Note: the PDK is modified. The flow below ran on ASAP7 with modified .lib files, in which the cells' delays, pin capacitances and power were randomly rescaled. The results are therefore not those of the original ASAP7. The other PDK files (.lef, .gds, wire RC) are unchanged.

==> src/rtl/motoro3_pwm_multich.sv <==
// Multi-channel motor PWM generator: one shared period counter, per-channel minimum-pulse
// gating with remainder carry, edge/center placement and per-segment want-vs-real accounting.
module motoro3_pwm_multich #(
   parameter int unsigned CH = 3,
   parameter int unsigned CW = 12,
   parameter int unsigned AW = 16
) (
   input  logic              clk,
   input  logic              rst,
   input  logic              en,
   input  logic              seg_first,
   input  logic              seg_last,
   input  logic [CW-1:0]     period_len,
   input  logic [CW-1:0]     min_pulse,
   input  logic              center_mode,
   input  logic [CH-1:0]     pol,
   input  logic [CH*AW-1:0]  duty_req,
   output logic [CH-1:0]     pwm_out,
   output logic              period_tick,
   output logic [CH*AW-1:0]  lost,
   output logic              lost_valid
);

   localparam logic [CW-1:0] LEN_MIN = CW'(2);

   logic [CW-1:0] len_c;
   logic [CW-1:0] pcnt_q, pcnt_d;
   logic          reload_c, ch_load_c;
   logic          tick_q, lv_q;

   // A period shorter than two clocks would leave no room for the reload cycle.
   assign len_c     = (period_len < LEN_MIN) ? LEN_MIN : period_len;
   assign reload_c  = en & ~seg_last & (pcnt_q == CW'(1));
   assign ch_load_c = reload_c & ~seg_first;

   always_comb begin
      pcnt_d = pcnt_q - CW'(1);
      if (!en || seg_last || (pcnt_q == CW'(1))) begin
         pcnt_d = len_c;
      end
   end

   always_ff @(posedge clk) begin
      if (rst) begin
         pcnt_q <= len_c;
         tick_q <= 1'b0;
         lv_q   <= 1'b0;
      end else begin
         pcnt_q <= pcnt_d;
         tick_q <= reload_c;
         lv_q   <= en & seg_last;
      end
   end

   assign period_tick = tick_q;
   assign lost_valid  = lv_q;

   for (genvar c = 0; c < CH; c++) begin : g_ch
      logic [AW-1:0] duty_c, sat_c, pulse_c;
      logic [AW:0]   sum_c;
      logic [AW-1:0] rem_q, rem_d, pc_q, pc_d;
      logic [AW-1:0] want_q, want_d, got_q, got_d, lost_q, lost_d;
      logic [CW-1:0] dly_q, dly_d;
      logic          act_c, act_nxt_c, pwm_q;

      // Carry plus request saturates instead of wrapping so a huge backlog never turns small.
      assign duty_c    = duty_req[c*AW +: AW];
      assign sum_c     = {1'b0, rem_q} + {1'b0, duty_c};
      assign sat_c     = sum_c[AW] ? {AW{1'b1}} : sum_c[AW-1:0];
      assign pulse_c   = (sat_c > AW'(len_c)) ? AW'(len_c) : sat_c;
      assign act_c     = (dly_q == '0) && (pc_q != '0);
      assign act_nxt_c = (dly_d == '0) && (pc_d != '0);

      always_comb begin
         rem_d  = rem_q;
         pc_d   = pc_q;
         dly_d  = dly_q;
         want_d = want_q;
         got_d  = got_q;
         lost_d = lost_q;
         if (!en) begin
            pc_d   = '0;
            dly_d  = '0;
            rem_d  = '0;
            want_d = '0;
            got_d  = '0;
         end else if (seg_last) begin
            pc_d   = '0;
            dly_d  = '0;
            lost_d = want_q - got_q;
            want_d = '0;
            got_d  = '0;
         end else begin
            got_d = got_q + AW'(act_c);
            if (dly_q != '0) begin
               dly_d = dly_q - CW'(1);
            end else if (pc_q != '0) begin
               pc_d = pc_q - AW'(1);
            end
            if (seg_first) begin
               rem_d  = '0;
               want_d = '0;
               got_d  = '0;
            end else if (ch_load_c) begin
               want_d = want_q + duty_c;
               if (sat_c < AW'(min_pulse)) begin
                  pc_d  = '0;
                  dly_d = '0;
                  rem_d = sat_c;
               end else begin
                  pc_d  = pulse_c;
                  rem_d = sat_c - pulse_c;
                  dly_d = center_mode ? CW'((AW'(len_c) - pulse_c) >> 1) : '0;
               end
            end
         end
      end

      always_ff @(posedge clk) begin
         if (rst) begin
            rem_q  <= '0;
            pc_q   <= '0;
            dly_q  <= '0;
            want_q <= '0;
            got_q  <= '0;
            lost_q <= '0;
            pwm_q  <= pol[c];
         end else begin
            rem_q  <= rem_d;
            pc_q   <= pc_d;
            dly_q  <= dly_d;
            want_q <= want_d;
            got_q  <= got_d;
            lost_q <= lost_d;
            pwm_q  <= act_nxt_c ^ pol[c];
         end
      end

      assign pwm_out[c]         = pwm_q;
      assign lost[c*AW +: AW]   = lost_q;
   end

endmodule

==> config.mk <==
export PLATFORM = asap7
export DESIGN_NAME = motoro3_pwm_multich
export DESIGN_NICKNAME = d
export VERILOG_FILES = /design/src/rtl/motoro3_pwm_multich.sv
export SDC_FILE = /design/constraint.sdc
export NUM_CORES = 1
export LEC_CHECK = 0
export BC_NLDM_LIB_FILES = /design/modified/asap7sc7p5t_AO_RVT_FF_nldm_211120.lib /design/modified/asap7sc7p5t_INVBUF_RVT_FF_nldm_220122.lib /design/modified/asap7sc7p5t_OA_RVT_FF_nldm_211120.lib /design/modified/asap7sc7p5t_SIMPLE_RVT_FF_nldm_211120.lib /design/modified/asap7sc7p5t_SEQ_RVT_FF_nldm_220123.lib
export BUFFER_PORTS_ARGS = -buffer_cell BUFx4_ASAP7_75t_R
export CORE_UTILIZATION = 40
export CORNER = BC
export CTS_CLUSTER_SIZE = 24
export DETAILED_ROUTE_END_ITERATION = 16
export SETUP_SLACK_MARGIN = 20.0
export SLEW_MARGIN = 20
export SYNTH_ARGS = -nofsm -noshare
export SYNTH_HDL_FRONTEND = slang
export SYNTH_SLANG_ARGS = --single-unit
==> constraint.sdc <==
# times in ps, capacitances in fF
create_clock -name clk -period 480 [get_ports clk]
set_input_delay 0 -clock clk [delete_from_list [all_inputs] [get_ports clk]]
set_output_delay 0 -clock clk [all_outputs]
set_load 2 [all_outputs]
==> asap7_excerpts/config.mk <==
# Some lines of asap7/config.mk
# A value set with ?= is a default, which the design's own settings replace.
export DONT_USE_CELLS          = *x1p*_ASAP7* *xp*_ASAP7*
export DONT_USE_CELLS          += SDF* ICG*
export IO_PLACER_H             ?= M4
export IO_PLACER_V             ?= M5
export MIN_ROUTING_LAYER       ?= M2
export MIN_CLK_ROUTING_LAYER   ?= M4
export MAX_ROUTING_LAYER       ?= M7
==> asap7_excerpts/tech.lef <==
# Some lines of asap7/lef/asap7_tech_1x_201209.lef
LAYER M1
  TYPE ROUTING ;
  DIRECTION VERTICAL ;
  PITCH 0.036 ;
  WIDTH 0.018 ;
END M1
LAYER M2
  TYPE ROUTING ;
  DIRECTION HORIZONTAL ;
  WIDTH 0.018 ;
  PITCH 0.045 0.036 ;
END M2
LAYER M3
  TYPE ROUTING ;
  DIRECTION VERTICAL ;
  PITCH 0.036 ;
  WIDTH 0.018 ;
END M3
LAYER M4
  TYPE ROUTING ;
  DIRECTION HORIZONTAL ;
  PITCH 0.048 ;
  WIDTH 0.024 ;
END M4
LAYER M5
  TYPE ROUTING ;
  DIRECTION VERTICAL ;
  PITCH 0.048 ;
  WIDTH 0.024 ;
END M5
LAYER M6
  TYPE ROUTING ;
  DIRECTION HORIZONTAL ;
  PITCH 0.064 ;
  WIDTH 0.032 ;
END M6
LAYER M7
  TYPE ROUTING ;
  DIRECTION VERTICAL ;
  PITCH 0.064 ;
  WIDTH 0.032 ;
  TYPE ROUTING ;
  DIRECTION VERTICAL ;
END M7
# Some lines of asap7/lef/asap7sc7p5t_28_R_1x_220121a.lef
SITE asap7sc7p5t
  CLASS CORE ;
  SIZE 0.054 BY 0.270 ;
END asap7sc7p5t
==> asap7_excerpts/setRC.tcl <==
# Some lines of asap7/setRC.tcl
# kohm/um and fF/um, for estimates until the routed wires are extracted.
set_layer_rc -layer M2 -resistance 4.62311E-02 -capacitance 1.84542E-01
set_layer_rc -layer M3 -resistance 3.63251E-02 -capacitance 1.53955E-01
set_layer_rc -layer M4 -resistance 2.03083E-02 -capacitance 1.89434E-01
set_layer_rc -layer M5 -resistance 1.93005E-02 -capacitance 1.71593E-01
set_layer_rc -layer M6 -resistance 1.18619E-02 -capacitance 1.76146E-01
set_layer_rc -layer M7 -resistance 1.25311E-02 -capacitance 1.47030E-01
set_wire_rc -signal -resistance 3.23151E-02 -capacitance 1.73323E-01
set_wire_rc -clock -resistance 5.13971E-02 -capacitance 1.44549E-01
==> asap7_excerpts/modified/cells.lib <==
/* modified .lib (not the original values) */
/* Excerpt of the modified library that the flow read. It holds, for a selection of cell families,
   the type with the most instances after synthesis of the first run. Some cells of the worst setup
   path after synthesis of the first run are included. Delay tables are given for some arcs of that
   path, cut to the rows and columns near its slews and loads. Of an arc's conditions, only those
   that set its delay on the path are kept. The other tables are samples, cut to their first index
   points. All files have the units and conditions of the first. Other cells, attributes and tables
   are omitted. */
/* /design/modified/asap7sc7p5t_AO_RVT_FF_nldm_211120.lib (modified) */
library (asap7sc7p5t_AO_RVT_FF_nldm_211120) {
  delay_model : table_lookup;
  capacitive_load_unit (1,ff);
  leakage_power_unit : "1pW";
  time_unit : "1ps";
  voltage_unit : "1V";
  nom_voltage : 0.77;
  lu_table_template (delay_template_7x7_x1) {
    variable_1 : input_net_transition;
    variable_2 : total_output_net_capacitance;
  }
  cell (AO21x1_ASAP7_75t_R) {
    area : 0.08748;
    leakage_power () {
      value : 72.9934;
    }
    pin (Y) {
      direction : output;
      function : "(A1 * A2) + (B)";
    }
    pin (A1) {
      direction : input;
      capacitance : 0.651008;
    }
    pin (A2) {
      direction : input;
      capacitance : 0.665882;
    }
    pin (B) {
      direction : input;
      capacitance : 0.666186;
    }
  }
  cell (AOI211x1_ASAP7_75t_R) {
    area : 0.17496;
    pin (Y) {
      direction : output;
      function : "(!A1 * !B * !C) + (!A2 * !B * !C)";
      timing () {
        related_pin : "A2";
        timing_sense : negative_unate;
        timing_type : combinational;
        cell_rise (delay_template_7x7_x1) {
          index_1 ("5, 10, 20");
          index_2 ("0.72, 1.44");
          values ( \
            "6.89493, 8.95717", \
            "7.58485, 9.66819", \
            "8.55611, 10.8469" \
          );
        }
      }
    }
    pin (A1) {
      direction : input;
      capacitance : 0.961558;
    }
    pin (A2) {
      direction : input;
      capacitance : 1.04685;
    }
    pin (B) {
      direction : input;
      capacitance : 1.02383;
    }
    pin (C) {
      direction : input;
      capacitance : 1.11266;
    }
  }
}
/* /design/modified/asap7sc7p5t_INVBUF_RVT_FF_nldm_220122.lib (modified) */
library (asap7sc7p5t_INVBUF_RVT_FF_nldm_211120) {
  lu_table_template (delay_template_7x7_x1) {
    variable_1 : input_net_transition;
    variable_2 : total_output_net_capacitance;
  }
  cell (BUFx2_ASAP7_75t_R) {
    area : 0.0729;
    leakage_power () {
      value : 159.171;
    }
    pin (Y) {
      direction : output;
      function : "A";
    }
    pin (A) {
      direction : input;
      capacitance : 0.490486;
    }
  }
  cell (BUFx3_ASAP7_75t_R) {
    area : 0.08748;
    pin (Y) {
      direction : output;
      function : "A";
      timing () {
        related_pin : "A";
        timing_sense : positive_unate;
        timing_type : combinational;
        cell_rise (delay_template_7x7_x1) {
          index_1 ("10, 20, 40");
          index_2 ("5.76, 11.52, 23.04");
          values ( \
            "13.6016, 17.6881, 25.6067", \
            "15.7037, 19.757, 27.6783", \
            "18.5266, 22.651, 30.5372" \
          );
        }
      }
    }
    pin (A) {
      direction : input;
      capacitance : 0.589486;
    }
  }
  cell (INVx1_ASAP7_75t_R) {
    area : 0.04374;
    leakage_power () {
      value : 34.8993;
    }
    pin (Y) {
      direction : output;
      function : "!A";
      timing () {
        related_pin : "A";
        timing_sense : negative_unate;
        timing_type : combinational;
        cell_rise (delay_template_7x7_x1) {
          index_1 ("10, 20");
          index_2 ("0.72, 1.44, 2.88");
          values ( \
            "4.36463, 5.78979, 8.30821", \
            "5.73298, 7.62604, 10.609" \
          );
        }
      }
    }
    pin (A) {
      direction : input;
      capacitance : 0.704227;
    }
  }
}
/* /design/modified/asap7sc7p5t_OA_RVT_FF_nldm_211120.lib (modified) */
library (asap7sc7p5t_OA_RVT_FF_nldm_211120) {
  lu_table_template (delay_template_7x7_x1) {
    variable_1 : input_net_transition;
    variable_2 : total_output_net_capacitance;
  }
  cell (OA21x2_ASAP7_75t_R) {
    area : 0.10206;
    leakage_power () {
      value : 191.797;
    }
    pin (Y) {
      direction : output;
      function : "(A1 * B) + (A2 * B)";
      timing () {
        related_pin : "A1";
        timing_sense : positive_unate;
        timing_type : combinational;
        cell_fall (delay_template_7x7_x1) {
          index_1 ("10, 20");
          index_2 ("1.44, 2.88");
          values ( \
            "17.1528, 19.5093", \
            "19.242, 21.5911" \
          );
        }
      }
    }
    pin (A1) {
      direction : input;
      capacitance : 0.507053;
    }
    pin (A2) {
      direction : input;
      capacitance : 0.531762;
    }
    pin (B) {
      direction : input;
      capacitance : 0.521783;
    }
  }
}
/* /design/modified/asap7sc7p5t_SIMPLE_RVT_FF_nldm_211120.lib (modified) */
library (asap7sc7p5t_SIMPLE_RVT_FF_nldm_250407) {
  lu_table_template (delay_template_7x7) {
    variable_1 : input_net_transition;
    variable_2 : total_output_net_capacitance;
  }
  power_lut_template (power_template_7x7) {
    variable_1 : input_transition_time;
    variable_2 : total_output_net_capacitance;
  }
  cell (AND2x2_ASAP7_75t_R) {
    area : 0.08748;
    cell_leakage_power : 113.323;
    leakage_power () {
      value : 113.323;
    }
    pin (Y) {
      direction : output;
      function : "(A * B)";
      timing () {
        related_pin : "B";
        timing_sense : positive_unate;
        timing_type : combinational;
        cell_rise (delay_template_7x7) {
          index_1 ("20, 40, 80");
          index_2 ("1.44, 2.88, 5.76");
          values ( \
            "13.632, 15.4564, 18.6334", \
            "16.206, 18.0673, 21.2812", \
            "19.5545, 21.4499, 24.6879" \
          );
        }
      }
      internal_power () {
        related_pin : "B";
        rise_power (power_template_7x7) {
          index_1 ("5, 10, 20");
          index_2 ("1.44, 2.88, 5.76");
          values ( \
            "0.531276, 0.549017, 0.566093", \
            "0.523243, 0.53875, 0.557554", \
            "0.513133, 0.522725, 0.542866" \
          );
        }
      }
    }
    pin (A) {
      direction : input;
      capacitance : 0.51463;
    }
    pin (B) {
      direction : input;
      capacitance : 0.52508;
    }
  }
  cell (FAx1_ASAP7_75t_R) {
    area : 0.20412;
    pin (CON) {
      direction : output;
      function : "(!A * !B) + (!A * !CI) + (!B * !CI)";
      timing () {
        related_pin : "CI";
        timing_sense : negative_unate;
        timing_type : combinational;
        when : "(!A * B)";
        cell_rise (delay_template_7x7) {
          index_1 ("5, 10");
          index_2 ("1.44, 2.88, 5.76");
          values ( \
            "9.19921, 13.2119, 21.1276", \
            "9.96798, 14.0095, 21.9504" \
          );
        }
      }
    }
    pin (SN) {
      direction : output;
      function : "(A * B * !CI) + (A * !B * CI) + (!A * B * CI) + (!A * !B * !CI)";
    }
    pin (A) {
      direction : input;
      capacitance : 2.41107;
    }
    pin (B) {
      direction : input;
      capacitance : 2.64554;
    }
    pin (CI) {
      direction : input;
      capacitance : 1.94852;
    }
  }
  cell (MAJx2_ASAP7_75t_R) {
    area : 0.13122;
    cell_leakage_power : 140.326;
    leakage_power () {
      value : 140.326;
    }
    pin (Y) {
      direction : output;
      function : "(A * B) + (A * C) + (B * C)";
    }
    pin (A) {
      direction : input;
      capacitance : 0.778905;
    }
    pin (B) {
      direction : input;
      capacitance : 1.47583;
    }
    pin (C) {
      direction : input;
      capacitance : 1.27093;
    }
  }
  cell (NAND2x1_ASAP7_75t_R) {
    area : 0.08748;
    cell_leakage_power : 73.753;
    leakage_power () {
      value : 73.753;
    }
    pin (Y) {
      direction : output;
      function : "(!A) + (!B)";
    }
    pin (A) {
      direction : input;
      capacitance : 0.981872;
    }
    pin (B) {
      direction : input;
      capacitance : 0.9833;
    }
  }
  cell (NAND3x1_ASAP7_75t_R) {
    area : 0.16038;
    pin (Y) {
      direction : output;
      function : "(!A) + (!B) + (!C)";
      timing () {
        related_pin : "B";
        timing_sense : negative_unate;
        timing_type : combinational;
        cell_rise (delay_template_7x7) {
          index_1 ("10, 20");
          index_2 ("0.72, 1.44, 2.88");
          values ( \
            "6.39926, 7.6084, 9.95601", \
            "8.22017, 9.56071, 11.9265" \
          );
        }
      }
    }
    pin (A) {
      direction : input;
      capacitance : 1.29282;
    }
    pin (B) {
      direction : input;
      capacitance : 1.25758;
    }
    pin (C) {
      direction : input;
      capacitance : 1.2134;
    }
  }
  cell (NOR2x1_ASAP7_75t_R) {
    area : 0.08748;
    cell_leakage_power : 62.8459;
    leakage_power () {
      value : 62.8459;
    }
    pin (Y) {
      direction : output;
      function : "(!A * !B)";
      timing () {
        related_pin : "A";
        timing_sense : negative_unate;
        timing_type : combinational;
        cell_rise (delay_template_7x7) {
          index_1 ("5, 10, 20");
          index_2 ("0.72, 1.44");
          values ( \
            "6.0407, 7.72253", \
            "7.12574, 8.86125", \
            "8.52362, 10.5928" \
          );
        }
      }
    }
    pin (A) {
      direction : input;
      capacitance : 0.904235;
    }
    pin (B) {
      direction : input;
      capacitance : 0.916478;
    }
  }
  cell (OR3x1_ASAP7_75t_R) {
    area : 0.08748;
    cell_leakage_power : 64.798;
    leakage_power () {
      value : 64.798;
    }
    pin (Y) {
      direction : output;
      function : "(A) + (B) + (C)";
      timing () {
        related_pin : "B";
        timing_sense : positive_unate;
        timing_type : combinational;
        cell_fall (delay_template_7x7) {
          index_1 ("10, 20");
          index_2 ("0.72, 1.44");
          values ( \
            "12.1649, 13.6996", \
            "13.4849, 15.0183" \
          );
        }
      }
    }
    pin (A) {
      direction : input;
      capacitance : 0.601399;
    }
    pin (B) {
      direction : input;
      capacitance : 0.564132;
    }
    pin (C) {
      direction : input;
      capacitance : 0.594567;
    }
  }
  cell (XNOR2x2_ASAP7_75t_R) {
    area : 0.16038;
    cell_leakage_power : 137.385;
    leakage_power () {
      value : 137.385;
    }
    pin (Y) {
      direction : output;
      function : "(A * B) + (!A * !B)";
      internal_power () {
        related_pin : "B";
        rise_power (power_template_7x7) {
          index_1 ("5, 10, 20");
          index_2 ("1.44, 2.88");
          values ( \
            "1.07626, 1.09324", \
            "1.06598, 1.08195", \
            "1.05974, 1.07603" \
          );
        }
      }
    }
    pin (A) {
      direction : input;
      capacitance : 0.930726;
    }
    pin (B) {
      direction : input;
      capacitance : 0.872332;
    }
  }
  cell (XOR2x2_ASAP7_75t_R) {
    area : 0.16038;
    pin (Y) {
      direction : output;
      function : "(A * !B) + (!A * B)";
      timing () {
        related_pin : "B";
        timing_sense : non_unate;
        timing_type : combinational;
        cell_rise (delay_template_7x7) {
          index_1 ("10, 20");
          index_2 ("1.44, 2.88, 5.76");
          values ( \
            "18.5362, 20.453, 23.7154", \
            "20.6972, 22.6123, 25.8764" \
          );
        }
      }
    }
    pin (A) {
      direction : input;
      capacitance : 0.85641;
    }
    pin (B) {
      direction : input;
      capacitance : 0.930296;
    }
  }
}
/* /design/modified/asap7sc7p5t_SEQ_RVT_FF_nldm_220123.lib (modified) */
library (asap7sc7p5t_SEQ_RVT_FF_nldm_220123) {
  lu_table_template (delay_template_7x7) {
    variable_1 : input_net_transition;
    variable_2 : total_output_net_capacitance;
  }
  power_lut_template (passive_power_template_7x1) {
    variable_1 : input_transition_time;
  }
  cell (DFFHQNx1_ASAP7_75t_R) {
    area : 0.2916;
    leakage_power () {
      value : 146.177;
    }
    pin (QN) {
      direction : output;
      function : "IQN";
      timing () {
        related_pin : "CLK";
        timing_sense : non_unate;
        timing_type : rising_edge;
        cell_fall (delay_template_7x7) {
          index_1 ("5, 10, 20");
          index_2 ("1.44, 2.88, 5.76");
          values ( \
            "19.684, 22.861, 27.734", \
            "20.5244, 23.7023, 28.5747", \
            "22.0182, 25.1927, 30.0667" \
          );
        }
      }
    }
    pin (CLK) {
      direction : input;
      capacitance : 0.631632;
      internal_power () {
        when : "(!D * !QN)";
        fall_power (passive_power_template_7x1) {
          index_1 ("5, 10, 20");
          values ( \
            "0.613148, 0.608199, 0.603794" \
          );
        }
      }
    }
    pin (D) {
      direction : input;
      capacitance : 0.751833;
    }
    ff (IQN,IQNN) {
      clocked_on : "CLK";
      next_state : "!D";
    }
  }
}
Results with the modified .lib:
Yosys cells after proc, flatten, opt, wreduce, memory -nomap -nowiden
Cells that the tools add are included.
{ "classes": {"n_addsub": 25, "order_cmp": 7, "eq_ne": 1, "muxes": 63, "n_bitwise": 10, "n_reduce_logical": 29} }
{ "ops": {"columns": ["operator", "count"], "rows": [
  ["$mux W16", 36],
  ["$mux W12", 24],
  ["$reduce_bool A16 Y1", 6],
  ["$sub A16 B16 Y16", 6],
  ["$logic_not A12 Y1", 6],
  ["$add A16 B16 Y17", 3],
  ["$add A16 B1 Y16", 3],
  ["$add A16 B16 Y16", 3],
  ["$gt A16 B12 Y1", 3],
  ["$lt A16 B12 Y1", 3],
  ["$sub A12 B1 Y12 const B", 4],
  ["$sub A16 B1 Y16 const B", 3],
  ["$sub A12 B13 Y13", 3],
  ["$reduce_bool A12 Y1", 3],
  ["$eq A12 B1 Y1 const B", 1],
  ["$lt A12 B2 Y1 const B", 1],
  ["$logic_and A1 B1 Y1", 6],
  ["$and A1 B1 Y1", 4],
  ["$reduce_and A2 Y1", 2],
  ["$reduce_or A4 Y1", 1],
  ["$mux W1", 3],
  ["$not A1 Y1", 3],
  ["$xor A1 B1 Y1", 3],
  ["$logic_or A1 B1 Y1", 2],
  ["other kinds (3)", 3]
]} }
{ "totals": {"ff_bits": 293, "word_cells": 159} }

Depth between registers and ports, before layout
Gate-level depths: netlist of the first run.
{ "depth": {"depth_word": 15, "mapped_depth": 28, "depth_no_buf": 25} }

Worst setup path before layout of the first run
No wires, ideal clock.
{ "synth_timing": {"path_kind": "reg-to-reg", "from": "register g_ch[1].rem_q[0]", "to": "register g_ch[1].pwm_q", "setup_time_ps": 8.2, "arrival_ps": 401.6, "setup_slack_ps": 70.2, "path_stages_with_launch": 29, "synth_period_minus_slack_ps": 409.8, "cell_sequence": "DFFHQNx1 INVx1 NAND2x1 FAx1 AND2x2 AOI221x1 OR4x1 AO21x1 OA221x2 OA21x2 BUFx2 AND2x2 INVx1 FAx1 MAJx2 MAJx2 OA22x2 OAI21x1 BUFx3 AOI21x1 BUFx2 BUFx2 NAND3x1 AOI211x1 OR3x1 AO21x1 AO21x1 AOI211x1 XOR2x2"} }
{ "synth_via": {"elab_chain_cells": 15, "word_cells_on_any_way": 22} }
{ "synth_lines": {"columns": ["element", "line", "text"], "rows": [
  ["from (decl)", "61", "logic [AW-1:0] rem_q, rem_d, pc_q, pc_d;"],
  ["from (signal assigned)", "129", "rem_q <= rem_d;"],
  ["$add A16 B16 Y17 *", "68", "assign sum_c = {1'b0, rem_q} + {1'b0, duty_c};"],
  ["$mux W16 *", "69", "assign sat_c = sum_c[AW] ? {AW{1'b1}} : sum_c[AW-1:0];"],
  ["$gt A16 B12 Y1", "70", "assign pulse_c = (sat_c > AW'(len_c)) ? AW'(len_c) : sat_c;"],
  ["$mux W16", "70", null],
  ["$sub A12 B13 Y13", "113", "dly_d = center_mode ? CW'((AW'(len_c) - pulse_c) >> 1) : '0;"],
  ["$mux W12", "113", null],
  ["$mux W12", "106", "if (sat_c < AW'(min_pulse)) begin"],
  ["$mux W12", "104", "end else if (ch_load_c) begin"],
  ["$mux W12", "100", "if (seg_first) begin"],
  ["$mux W12", "87", "end else if (seg_last) begin"],
  ["$mux W12", "81", "if (!en) begin"],
  ["$logic_not A12 Y1", "72", "assign act_nxt_c = (dly_d == '0) && (pc_d != '0);"],
  ["$logic_and A1 B1 Y1 *", "72", null],
  ["$xor A1 B1 Y1 *", "135", "pwm_q <= act_nxt_c ^ pol[c];"],
  ["$mux W1 *", "120", "if (rst) begin"],
  ["to (signal assigned)", "127", "pwm_q <= pol[c];"],
  ["to (signal assigned)", "135", null],
  ["to (decl)", "64", "logic act_c, act_nxt_c, pwm_q;"]
]} }
Mark *: on every way between the ends. The rest lies on a longest branch, timed or not.
A chain may end at the register's enable or synchronous reset.

Worst setup path in the final report of the first run
Ends and elaborated chain as after synthesis.

Use of the excerpt's cells after synthesis of the first run
{ "synth_cell_usage": {"columns": ["cell", "count", "area_um2"], "rows": [
  ["INVx1", 312, 13.647],
  ["DFFHQNx1", 293, 85.439],
  ["XNOR2x2", 262, 42.020],
  ["BUFx2", 262, 19.100],
  ["AND2x2", 259, 22.657],
  ["NAND2x1", 224, 19.596],
  ["AO21x1", 197, 17.234],
  ["MAJx2", 163, 21.389],
  ["OA21x2", 138, 14.084],
  ["OR3x1", 104, 9.098],
  ["NOR2x1", 92, 8.048],
  ["XOR2x2", 58, 9.302],
  ["FAx1", 31, 6.328],
  ["NAND3x1", 20, 3.208],
  ["AOI211x1", 15, 2.624],
  ["BUFx3", 7, 0.612],
  ["other types (35)", 890, 105.297],
  ["total", 3327, 399.682]
]} }

Worst setup path after synthesis of the first run, arc by arc
No wires, ideal clock.
{ "synth_launch": {"path_kind": "reg-to-reg", "launch_clock_arrival_ps": 0.0} }
{ "synth_arcs": {"columns": ["cell", "arc", "edges", "input_slew_ps", "fanout", "load_fF", "cell_delay_ps"], "rows": [
  ["DFFHQNx1", "CLK -> QN", "rise -> fall", 0.0, 3, 2.62, 21.4],
  ["INVx1", "A -> Y", "fall -> rise", 12.9, 2, 1.42, 6.3],
  ["NAND2x1", "A -> Y", "rise -> fall", 7.9, 1, 1.95, 5.2],
  ["FAx1", "CI -> CON", "fall -> rise", 7.7, 3, 1.92, 11.0],
  ["AND2x2", "B -> Y", "rise -> rise", 20.1, 1, 1.00, 13.1],
  ["AOI221x1", "C -> Y", "rise -> fall", 5.4, 4, 2.82, 11.5],
  ["OR4x1", "B -> Y", "fall -> fall", 26.6, 2, 1.15, 17.9],
  ["AO21x1", "A1 -> Y", "fall -> fall", 7.4, 2, 1.73, 13.1],
  ["OA221x2", "A1 -> Y", "fall -> fall", 8.7, 6, 3.84, 29.9],
  ["OA21x2", "A1 -> Y", "fall -> fall", 15.2, 4, 2.37, 19.8],
  ["BUFx2", "A -> Y", "fall -> fall", 9.9, 10, 5.57, 16.0],
  ["AND2x2", "B -> Y", "fall -> fall", 13.0, 4, 3.47, 14.3],
  ["(+5 left out)", null, null, null, null, null, null],
  ["OAI21x1", "A2 -> Y", "fall -> rise", 9.2, 2, 1.24, 9.5],
  ["BUFx3", "A -> Y", "rise -> rise", 12.9, 10, 10.26, 17.4],
  ["AOI21x1", "A1 -> Y", "rise -> fall", 18.1, 6, 3.00, 10.8],
  ["BUFx2", "A -> Y", "fall -> fall", 14.6, 10, 8.31, 19.7],
  ["BUFx2", "A -> Y", "fall -> fall", 18.1, 10, 6.35, 18.7],
  ["NAND3x1", "B -> Y", "fall -> rise", 14.5, 1, 1.03, 7.8],
  ["AOI211x1", "A2 -> Y", "rise -> fall", 9.9, 2, 1.10, 10.6],
  ["OR3x1", "B -> Y", "fall -> fall", 14.5, 1, 0.67, 12.6],
  ["AO21x1", "B -> Y", "fall -> fall", 5.0, 1, 0.67, 10.8],
  ["AO21x1", "B -> Y", "fall -> fall", 5.1, 1, 1.05, 11.7],
  ["AOI211x1", "A2 -> Y", "fall -> rise", 6.4, 1, 0.93, 7.7],
  ["XOR2x2", "B -> Y", "rise -> rise", 11.6, 1, 0.75, 18.0]
]} }
{ "synth_capture": {"arrival_ps": 401.6, "required_ps": 471.8, "setup_slack_ps": 70.2} }

Results with the modified .lib:
==> impl_metrics.toml, run 1 <==
[yosys]
ys_seq_elements = 293
syn_area_sq_um = 400
yosysSeqAreaShare_pct = 21.4
synth_cell_types = 51
synth_flop_cell = "DFFHQNx1"
ys_async_sr_fraction_pct = 0
synth-simple-area-share_pct = 24.7
syn_nets = 3439
synth_comb_area_leader = "compound AO/OA/AOI/OAI gates"
synthXorXnorAreaFrac_pct = 12.9
syn_inst = 3327
ys.warnings.count = 1
synthAdderAreaFrac_pct = 6.93
syn_avg_cell_area_sq_um = 0.120
synth-compound-area-share_pct = 25.5

[critical_path]
cp-end-kind = "flop"
reg2reg_depth = 24
crit_fanout = 24
cp.required_ps = 526
startpoint_type = "flop"
crit_type = "reg -> reg"
r2r-end = "g_ch[1].pwm_q"
rr_startpoint = "g_ch[1].rem_q[0]"
r2r_setup_slack_ps = 27
critPathArrivalTime_ps = 500

[layout]
nets = 3562
fin_area_sq_um = 429
drive_above_1_share_pct = 44.9
diodes = 0
area_growth_pct = 7.24
mostFrequentLayoutCells = "312 x INVx1, 293 x DFFHQNx1, 262 x XNOR2x2, 259 x AND2x2, 224 x NAND2x1"
n_fill_cell = 5104
final_common_cell = "INVx1"

[power_and_ir_drop]
ir_drop_uv = 8330
leakage_nw = 351
power_density_mw_per_mm2 = 13600

[cts]
cts_tree = "done"
root_buffer = "BUFx8"
cts_buffers = 22
max-clock-path-buffers = 3
clock_latency_ps = 53
path_clk_slew_ps = 14
cts.sinks = 293
cts_max_level = 1

[run_status]
status = "finished clean"

[global_route]
use_m2_pct = 25.1
grtUsageTotal_pct = 10.7
grt_pass1_vias = 27400
busiest_layer = "M2"
use_m3_pct = 22.4
grt_pass1_wl_um = 15300
grt_max_degree = 93
overflow = 0
grt_use_m4_pct = 3.06

[min_path]
hp-start = "duty_req[13]"
holdPathStages = 6
hold_class = "in -> reg"
worstHoldEndpoint = "g_ch[0].want_q[13]"

[floorplanning]
coreArea_sq_um = 988
start_util_pct = 40.5
dieArea_sq_mm = 0.00113
ios = 134
fp-row-count = 116
die_y_um = 33.6
die_w_um = 33.6

[place]
dp_hpwl_um = 7730
io_buffer_count = 133
finalWeightedCongestion = 0.639
post_dp_cell_area_sq_um = 404

[drt]
vias_per_cell = 8.21
dr_total_vias = 30800
route.detailed.drc = 0
wl_per_cell_um = 2.78
ant_nets = 0
drt_iter0_drc = 641
wl_um = 10400
dr.pass1.iters = 4

[timing]
max_slew.worst_pin.slew_ps = 276
timing.slew.headroom_pct = 13.7
max_freq_mhz = 2210
setup_viol = 0
setup_tns_ps = 0
period_minus_slack_ps = 453
period_share_pct = 94.4
slew_viol_final = 0
finalClockSkew_ps = 5.96
rsz0062_at_grt = "false"
hold_viol = 0

[flow_run]
drv_cap = 0
==> power breakdown <==
group          internal [mW]  switching, mW  total (mW)
Combinational           2.10           1.84        3.94
Sequential             0.951         0.0966        1.05
Clock                  0.422          0.426       0.849
Total                   3.47           2.36        5.83
==> metal layers <==
| layer | vias up | routed length (um) |
|---|---|---|
| M1 | 11700 | - |
| M2 | 17200 | 3980 |
| M3 | 1787 | 5110 |
| M4 | 199 | 1110 |
| M5 | 12 | 206 |
| M6 | 0 | 14 |
| M7 | - | 0 |
==> sequential cells by signal (all words and copies together), names as in the netlist <==
register,flops
g_ch.dly_q,36
g_ch.pwm_q,3
g_ch.rem_q,48
g_ch.pc_q,48
g_ch.lost_q,48
g_ch.want_q,48
pcnt_q,12
lost_valid,1
period_tick,1
g_ch.got_q,48
==> timing repair <==
action                                  in CTS  in global routing
setup buffers                                0                 11
hold endpoints to repair                   133                  0
resized for setup                            0                  1
endpoints found under the setup margin       0                  6
hold buffers                               197                  0
==> through the flow <==
| stage | power (mW) | std cells | util, % | worst slack (ps) | hold WS [ps] |
|---|---|---|---|---|---|
| 2_1_floorplan | 4.50 | 3327 | - | 70.2 | 1.75 |
| 4_1_cts | 5.84 | 3745 | 43.3 | 28.4 | 0.109 |
| 6_report | 5.83 | 3756 | 43.4 | 26.8 | 3.19 |
| 3_3_place_gp | 4.94 | 3508 | 40.9 | 35.0 | 18.9 |
| 5_1_grt | 6.02 | 3756 | 43.4 | 19.8 | 1.51 |
| 3_5_place_dp | 4.93 | 3509 | 40.9 | 32.3 | 18.7 |
==> cell usage after synthesis (all sizes together) (58+ instances only) <==
| cell | instances | area (sq um) |
|---|---|---|
| OA21 | 138 | 14.1 |
| XNOR2 | 264 | 42.4 |
| AND2 | 260 | 22.8 |
| OR3 | 104 | 9.10 |
| INV | 316 | 13.9 |
| AND3 | 199 | 17.4 |
| OA211 | 114 | 13.3 |
| NOR2 | 92 | 8.05 |
| XOR2 | 58 | 9.30 |
| DFFHQN | 293 | 85.4 |
| MAJ | 163 | 21.4 |
| NAND2 | 224 | 19.6 |
| OR2 | 63 | 5.51 |
| BUF | 275 | 20.6 |
| AOI21 | 95 | 11.1 |
| AO21 | 198 | 17.3 |
==> how the worst max path moves through the flow <==
stage                                 from                 to  slack (ps)
after floorplan           g_ch[1].rem_q[0]      g_ch[1].pwm_q          70
after global placement    g_ch[0].rem_q[0]  g_ch[0].rem_q[14]          35
after detailed placement  g_ch[0].rem_q[0]  g_ch[0].rem_q[14]          32
after CTS                 g_ch[0].rem_q[0]      g_ch[0].pwm_q          28
after global routing      g_ch[1].rem_q[0]      g_ch[1].pwm_q          20
final                     g_ch[1].rem_q[0]      g_ch[1].pwm_q          27
==> cells by family after synthesis <==
logic type                 count (synthesis)
AOI/OAI and AO/OA                        850
xor gates and xnor gates                 322
adders and majority gates                194
buffers and inverters                    591
DFF                                      293
and+or+nand+nor                         1077
==> worst max-delay path: stages, from the launching register on <==
cell and delay, ps:
DFFHQNx1 24, INVx1 7, NAND2x1 5, FAx1 12, AND2x2 13, AOI221x1 13
OR4x1 19, AO21x1 14, OA221x2 31, OA21x2 27, BUFx3 19, AND2x2 22
XNOR2x2 17, OR4x1 18, OR4x1 32, AO21x1 20, BUFx3 20, OR4x1 18
OA211x2 27, OR3x1 13, NOR3x1 9, AO211x2 16, AOI211x1 6, XOR2x2 19
BUFx2 9
==> cell type report <==
| class | instances | area (sq um) | share of cell area, % |
|---|---|---|---|
| multi-input combinational | 2443 | 280 | 65.3 |
| timing repair buffer | 374 | 32.1 | 7.50 |
| clock buffer | 26 | 7.29 | 1.70 |
| sequential | 293 | 85.4 | 19.9 |
| inverter | 316 | 13.9 | 3.25 |
| clock inverter | 13 | 1.59 | 0.371 |
| tap | 291 | 8.49 | 1.98 |
No activity file was read; power rests on OpenSTA's default activity.
==> run 2, diff against run 1 <==
--- a/config.mk
+++ b/config.mk
@@ -7,10 +7,11 @@
 export LEC_CHECK = 0
 export BC_NLDM_LIB_FILES = /design/modified/asap7sc7p5t_AO_RVT_FF_nldm_211120.lib /design/modified/asap7sc7p5t_INVBUF_RVT_FF_nldm_220122.lib /design/modified/asap7sc7p5t_OA_RVT_FF_nldm_211120.lib /design/modified/asap7sc7p5t_SIMPLE_RVT_FF_nldm_211120.lib /design/modified/asap7sc7p5t_SEQ_RVT_FF_nldm_220123.lib
 export BUFFER_PORTS_ARGS = -buffer_cell BUFx4_ASAP7_75t_R
-export CORE_UTILIZATION = 40
+export CORE_UTILIZATION = 65
 export CORNER = BC
 export CTS_CLUSTER_SIZE = 24
 export DETAILED_ROUTE_END_ITERATION = 16
+export PLACE_DENSITY = 0.86
 export SETUP_SLACK_MARGIN = 20.0
 export SLEW_MARGIN = 20
 export SYNTH_ARGS = -nofsm -noshare
==> constraint.sdc (replaced) <==
# times in ps, capacitances in fF
create_clock -name clk -period 570 [get_ports clk]
set_input_delay 0 -clock clk [delete_from_list [all_inputs] [get_ports clk]]
set_output_delay 0 -clock clk [all_outputs]
set_load 2 [all_outputs]
Results with the modified .lib:
==> run 2 against run 1 <==
Sequential power down 16%. Combinational power down 15%. Core utilization up 26 points. Fmax fell by 10%. Clock-buffer cell count fell by 2. Clock power down 20%. Non-clock buffer count down 47. Flip-flop and latch count stayed put. Critical path depth up 1. Final cell count is 4.2% lower. Total power shrank 16%. Via count rose by 1.2%. Critical endpoint unchanged. Largest cell class unchanged. Largest power group unchanged.
==> impl_metrics.toml, run 2 (synthesized netlist as in run 1, its figures left out) <==
[run_status]
status = "finished clean"

[timing]
hold_viol = 0
period_share_pct = 88.7
setup_tns_ps = 0
period_minus_slack_ps = 505
max_freq_mhz = 1980
finalClockSkew_ps = 7.61
timing.slew.headroom_pct = 25.6
slew_viol_final = 0
max_slew.worst_pin.slew_ps = 238
setup_viol = 0
rsz0062_at_grt = "false"

[drt]
dr.pass1.iters = 4
m4WireLength_um = 1340
m2_length_um = 2860
drt_iter0_drc = 712
route.detailed.drc = 0
ant_nets = 0
wl_per_cell_um = 2.65
dr_total_vias = 31200
wl_um = 9540
wl_m3_um = 5070
vias_per_cell = 8.67

[global_route]
overflow = 0
grt_pass1_vias = 28400
grt_pass1_wl_um = 14500
grt_max_degree = 83
grtUsageTotal_pct = 15.3

[floorplanning]
die_w_um = 26.8
die_y_um = 26.8
dieArea_sq_um = 718
ios = 134
fp-row-count = 91
start_util_pct = 65.8
coreArea_sq_um = 608

[critical_path]
crit_type = "reg -> reg"
cp-end-kind = "flop"
crit_fanout = 27
path_buf_inv = 4
slowest_stage = "AO21x1"
startpoint_type = "flop"
cp_top_family = "compound AO/OA/AOI/OAI gates"
cp_slowest_stage_delay_ps = 57
cp.required_ps = 616
critPathArrivalTime_ps = 551

[layout]
n_fill_cell = 2816
final_common_cell = "INVx1"
diodes = 0
nets = 3514
drive_above_1_share_pct = 44.1
mostFrequentLayoutCells = "312 x INVx1, 293 x DFFHQNx1, 262 x XNOR2x2, 259 x AND2x2, 224 x NAND2x1"
fin_util_pct = 69.3
area_growth_pct = 5.30

[place]
io_buffer_count = 133
dp_hpwl_um = 7030
finalWeightedCongestion = 0.654

[cts]
cts_resized = 0
path_clk_slew_ps = 17
root_buffer = "BUFx8"
clock_latency_ps = 54
cts_max_level = 1
max-clock-path-buffers = 3
cts_buffers = 21
cts_tree = "done"
cts.sinks = 293

[power_and_ir_drop]
ir_drop_uv = 10600
p_total_mw = 4.90
leakage_nw = 343
power_density_mw_per_mm2 = 11600

[min_path]
hold_class = "in -> reg"

[flow_run]
drv_cap = 0
run 2: changes by cell type in the layout (fill, tap and decap cells not counted), moves of 2 or more:
cell     change
BUFx3       -33
BUFx2       -12
BUFx16f      -2
BUFx6f       -2
run 2: power by group:
group          internal, mW  switching, mW  total [mW]
Sequential            0.800         0.0819       0.882
Combinational          1.77           1.56        3.33
Clock                 0.328          0.354       0.682
run 2: cell type report:
cell class	count	area [sq um]	area share, %
inverters	316	13.9	3.30
multi-input cells	2443	280	66.5
well taps	182	5.31	1.26
clock buffers	24	6.65	1.58
clock inverters	13	1.71	0.405
flip-flops and latches	293	85.4	20.3
repair buffers	327	28.1	6.67
run 2: path summary, 6_finish.rpt:
check | start | to | slack (ps) | cells after the start
worst max-delay path | g_ch[1].rem_q[0] | g_ch[1].pwm_q | 65 | 25
worst min-delay path | pol[0] | g_ch[0].pwm_q | 0.6 | 6
worst max register to register | g_ch[1].rem_q[0] | g_ch[1].pwm_q | 65 | 25
worst min register to register | g_ch[1].pc_q[15] | g_ch[1].pc_q[15] | 23 | 2
run 2: timing repair:
| action | 4_1_cts | 5_1_grt |
|---|---|---|
| endpoints found under the hold margin | 131 | 0 |
| setup buffers | 0 | 0 |
| hold buffers | 185 | 0 |
run 2: routing by layer:
metal	vias to the layer above	share of wire, %	GRT usage [%]
M3	2382	53	34.8
M2	17000	30	32.4
M7	-	0	0
M1	11600	-	-
M6	0	0.29	0
M4	285	14	3.88
M5	23	2.6	2.40
run 2: worst reg2reg max path, stage delays in order (launching register included):
cell and delay (ps):
DFFHQNx1 24, INVx1 7, NAND2x1 5, FAx1 12, AND2x2 14, AOI221x1 13, OR4x1 19, AO21x1 14
OA221x2 31, OA21x2 37, AND2x2 25, INVx1 11, FAx1 13, MAJx2 14, MAJx2 13, OA22x2 20
OAI21x1 36, AO21x1 58, OA31x2 45, AND5x1 22, INVx1 4, AO21x1 12, AO211x2 13, AOI211x1 8
XOR2x2 19, BUFx2 9
run 2: stage by stage:
step	worst slack (ps)	area, sq um	hold WS (ps)	instances
after floorplan	160	400	1.75	3327
after global placement	90.0	399	16.8	3375
after detailed placement	82.6	399	17.0	3376
after CTS	75.3	421	0.0840	3598
after global routing	53.5	421	1.18	3598
final	64.6	421	0.562	3598
==> run 3, diff against run 2 <==
--- a/config.mk
+++ b/config.mk
@@ -7,6 +7,7 @@
 export LEC_CHECK = 0
 export BC_NLDM_LIB_FILES = /design/modified/asap7sc7p5t_AO_RVT_FF_nldm_211120.lib /design/modified/asap7sc7p5t_INVBUF_RVT_FF_nldm_220122.lib /design/modified/asap7sc7p5t_OA_RVT_FF_nldm_211120.lib /design/modified/asap7sc7p5t_SIMPLE_RVT_FF_nldm_211120.lib /design/modified/asap7sc7p5t_SEQ_RVT_FF_nldm_220123.lib
 export BUFFER_PORTS_ARGS = -buffer_cell BUFx4_ASAP7_75t_R
+export CORE_MARGIN = 2
 export CORE_UTILIZATION = 65
 export CORNER = BC
 export CTS_CLUSTER_SIZE = 24
Results with the modified .lib:
==> run 3 against run 2 <==
Final cell count about the same. Sequential power about the same. Fmax decreased by 0.33%. Wire length increased by 1.5%. Clock power decreased by 2%. First-iteration DRC count increased by 29%. Cell area about the same. Clock skew decreased by 1.6 ps. Global-route usage decreased by 1.9 points. Die area increased by 15%. Critical endpoint unchanged. Largest power group unchanged.
==> impl_metrics.toml, run 3 (synthesized netlist as in run 1, its figures left out) <==
[global_route]
grt_pass1_wl_um = 14700
grt_pass1_vias = 28700
overflow = 0
grtUsageTotal_pct = 13.4
grt_max_degree = 83

[layout]
final_common_cell = "INVx1"
diodes = 0
mostFrequentLayoutCells = "312 x INVx1, 293 x DFFHQNx1, 262 x XNOR2x2, 259 x AND2x2, 224 x NAND2x1"
nets = 3514
area_growth_pct = 5.25
drive_above_1_share_pct = 44.0

[floorplanning]
ios = 134
fp-row-count = 91
coreArea_sq_um = 608
dieArea_sq_um = 829
die_y_um = 28.8
die_w_um = 28.8
start_util_pct = 65.8

[timing]
setup_viol = 0
rsz0062_at_grt = "false"
max_slew.worst_pin.slew_ps = 205
layout_setup_ws_ps = 63.0
timing.slew.headroom_pct = 35.8
hold_viol = 0
finalClockSkew_ps = 5.96
setup_tns_ps = 0
period_minus_slack_ps = 507
slew_viol_final = 0
max_freq_mhz = 1970
period_share_pct = 89.0

[cts]
cts_buffers = 21
clock_latency_ps = 54
postCtsSetupBuffers = 0
cts_max_level = 1
max-clock-path-buffers = 3
cts.sinks = 293
path_clk_slew_ps = 13
root_buffer = "BUFx8"
cts_resized = 0
ctsHoldBuffers = 185
cts_tree = "done"

[drt]
dr_total_vias = 31200
drt_iter0_drc = 915
ant_nets = 0
wl_per_cell_um = 2.69
route.detailed.drc = 0
wl_um = 9690
dr.pass1.iters = 6
vias_per_cell = 8.66
m4WireLength_um = 1380
m2_length_um = 2920
wl_m3_um = 5000

[place]
finalWeightedCongestion = 0.663
dp_hpwl_um = 7220
io_buffer_count = 133
place_ws_ps = 81.8

[power_and_ir_drop]
power.share.clock_pct = 13.7
p_comb_share_pct = 68.3
ir_drop_uv = 10500
switching_share_pct = 40.9
p_int_mw = 2.89
power.switching_mw = 2.00
seq_power_share_pct = 18.1
power_density_mw_per_mm2 = 11600
leakage_nw = 342

[critical_path]
crit_fanout = 27
cp_slowest_stage_delay_ps = 57
rr_startpoint = "g_ch[1].rem_q[0]"
cp.required_ps = 617
crit_cells = 25
critPathArrivalTime_ps = 554
path_buf_inv = 4
r2r_setup_slack_ps = 63
startpoint_type = "flop"
cp_top_family = "compound AO/OA/AOI/OAI gates"
r2r-end = "g_ch[1].pwm_q"
reg2reg_depth = 25
cp-end-kind = "flop"
crit_type = "reg -> reg"
slowest_stage = "AO21x1"

[min_path]
holdPathStages = 5
hold_class = "in -> reg"
hp-start = "period_len[4]"
worstHoldEndpoint = "pcnt_q[4]"

[flow_run]
drv_cap = 0

[run_status]
status = "finished clean"
run 3: cell type report:
cell class                 instances  area (sq um)
inverter                         316          13.9
clock buffer                      23          6.53
clock inverter                    13          1.57
multi-input combinational       2443           280
sequential                       293          85.4
timing repair buffer             327          28.1
tap                              182          5.31
fill                            2846           187
run 3: routing by layer:
metal | share of wire (%) | global-route usage, %
M2 | 30 | 27.4
M7 | 0 | 0
M6 | 0.40 | 0.118
M5 | 3.6 | 2.83
M4 | 14 | 4.38
M3 | 52 | 29.9
run 3: worst max path at each step:
| stage | start | end | slack [ps] |
|---|---|---|---|
| 3_3_place_gp | g_ch[1].rem_q[0] | g_ch[1].pwm_q | 90 |
| 4_1_cts | g_ch[1].rem_q[0] | g_ch[1].pwm_q | 76 |
| 2_1_floorplan | g_ch[1].rem_q[0] | g_ch[1].pwm_q | 160 |
| 3_5_place_dp | g_ch[1].rem_q[0] | g_ch[1].pwm_q | 82 |
| 5_1_grt | g_ch[1].rem_q[0] | g_ch[1].pwm_q | 53 |
| 6_report | g_ch[1].rem_q[0] | g_ch[1].pwm_q | 63 |
run 3: stage by stage:
step           area, sq um  power, mW  hold slack (ps)  cells  util [%]
2_1_floorplan          400       3.79             1.75   3327         -
3_3_place_gp           399       4.10             16.6   3375      65.6
3_5_place_dp           399       4.14             16.8   3376      65.7
4_1_cts                421       4.85           0.0748   3597      69.2
5_1_grt                421       5.01            0.905   3597      69.2
6_report               421       4.88             2.15   3597      69.2
run 3: power by group through the flow:
stage	Sequential (mW)	Combinational [mW]	Clock [mW]
final	0.882	3.33	0.668
after global routing	0.886	3.44	0.690
after CTS	0.882	3.30	0.668
after detailed placement	0.901	3.24	0
after global placement	0.898	3.20	0
after floorplan	0.891	2.90	0
run 3: tightest hold or removal path, stage by stage:
cell and delay [ps]:
BUFx2 8, BUFx4 18, BUFx2 14, AO21x1 10, BUFx2 10
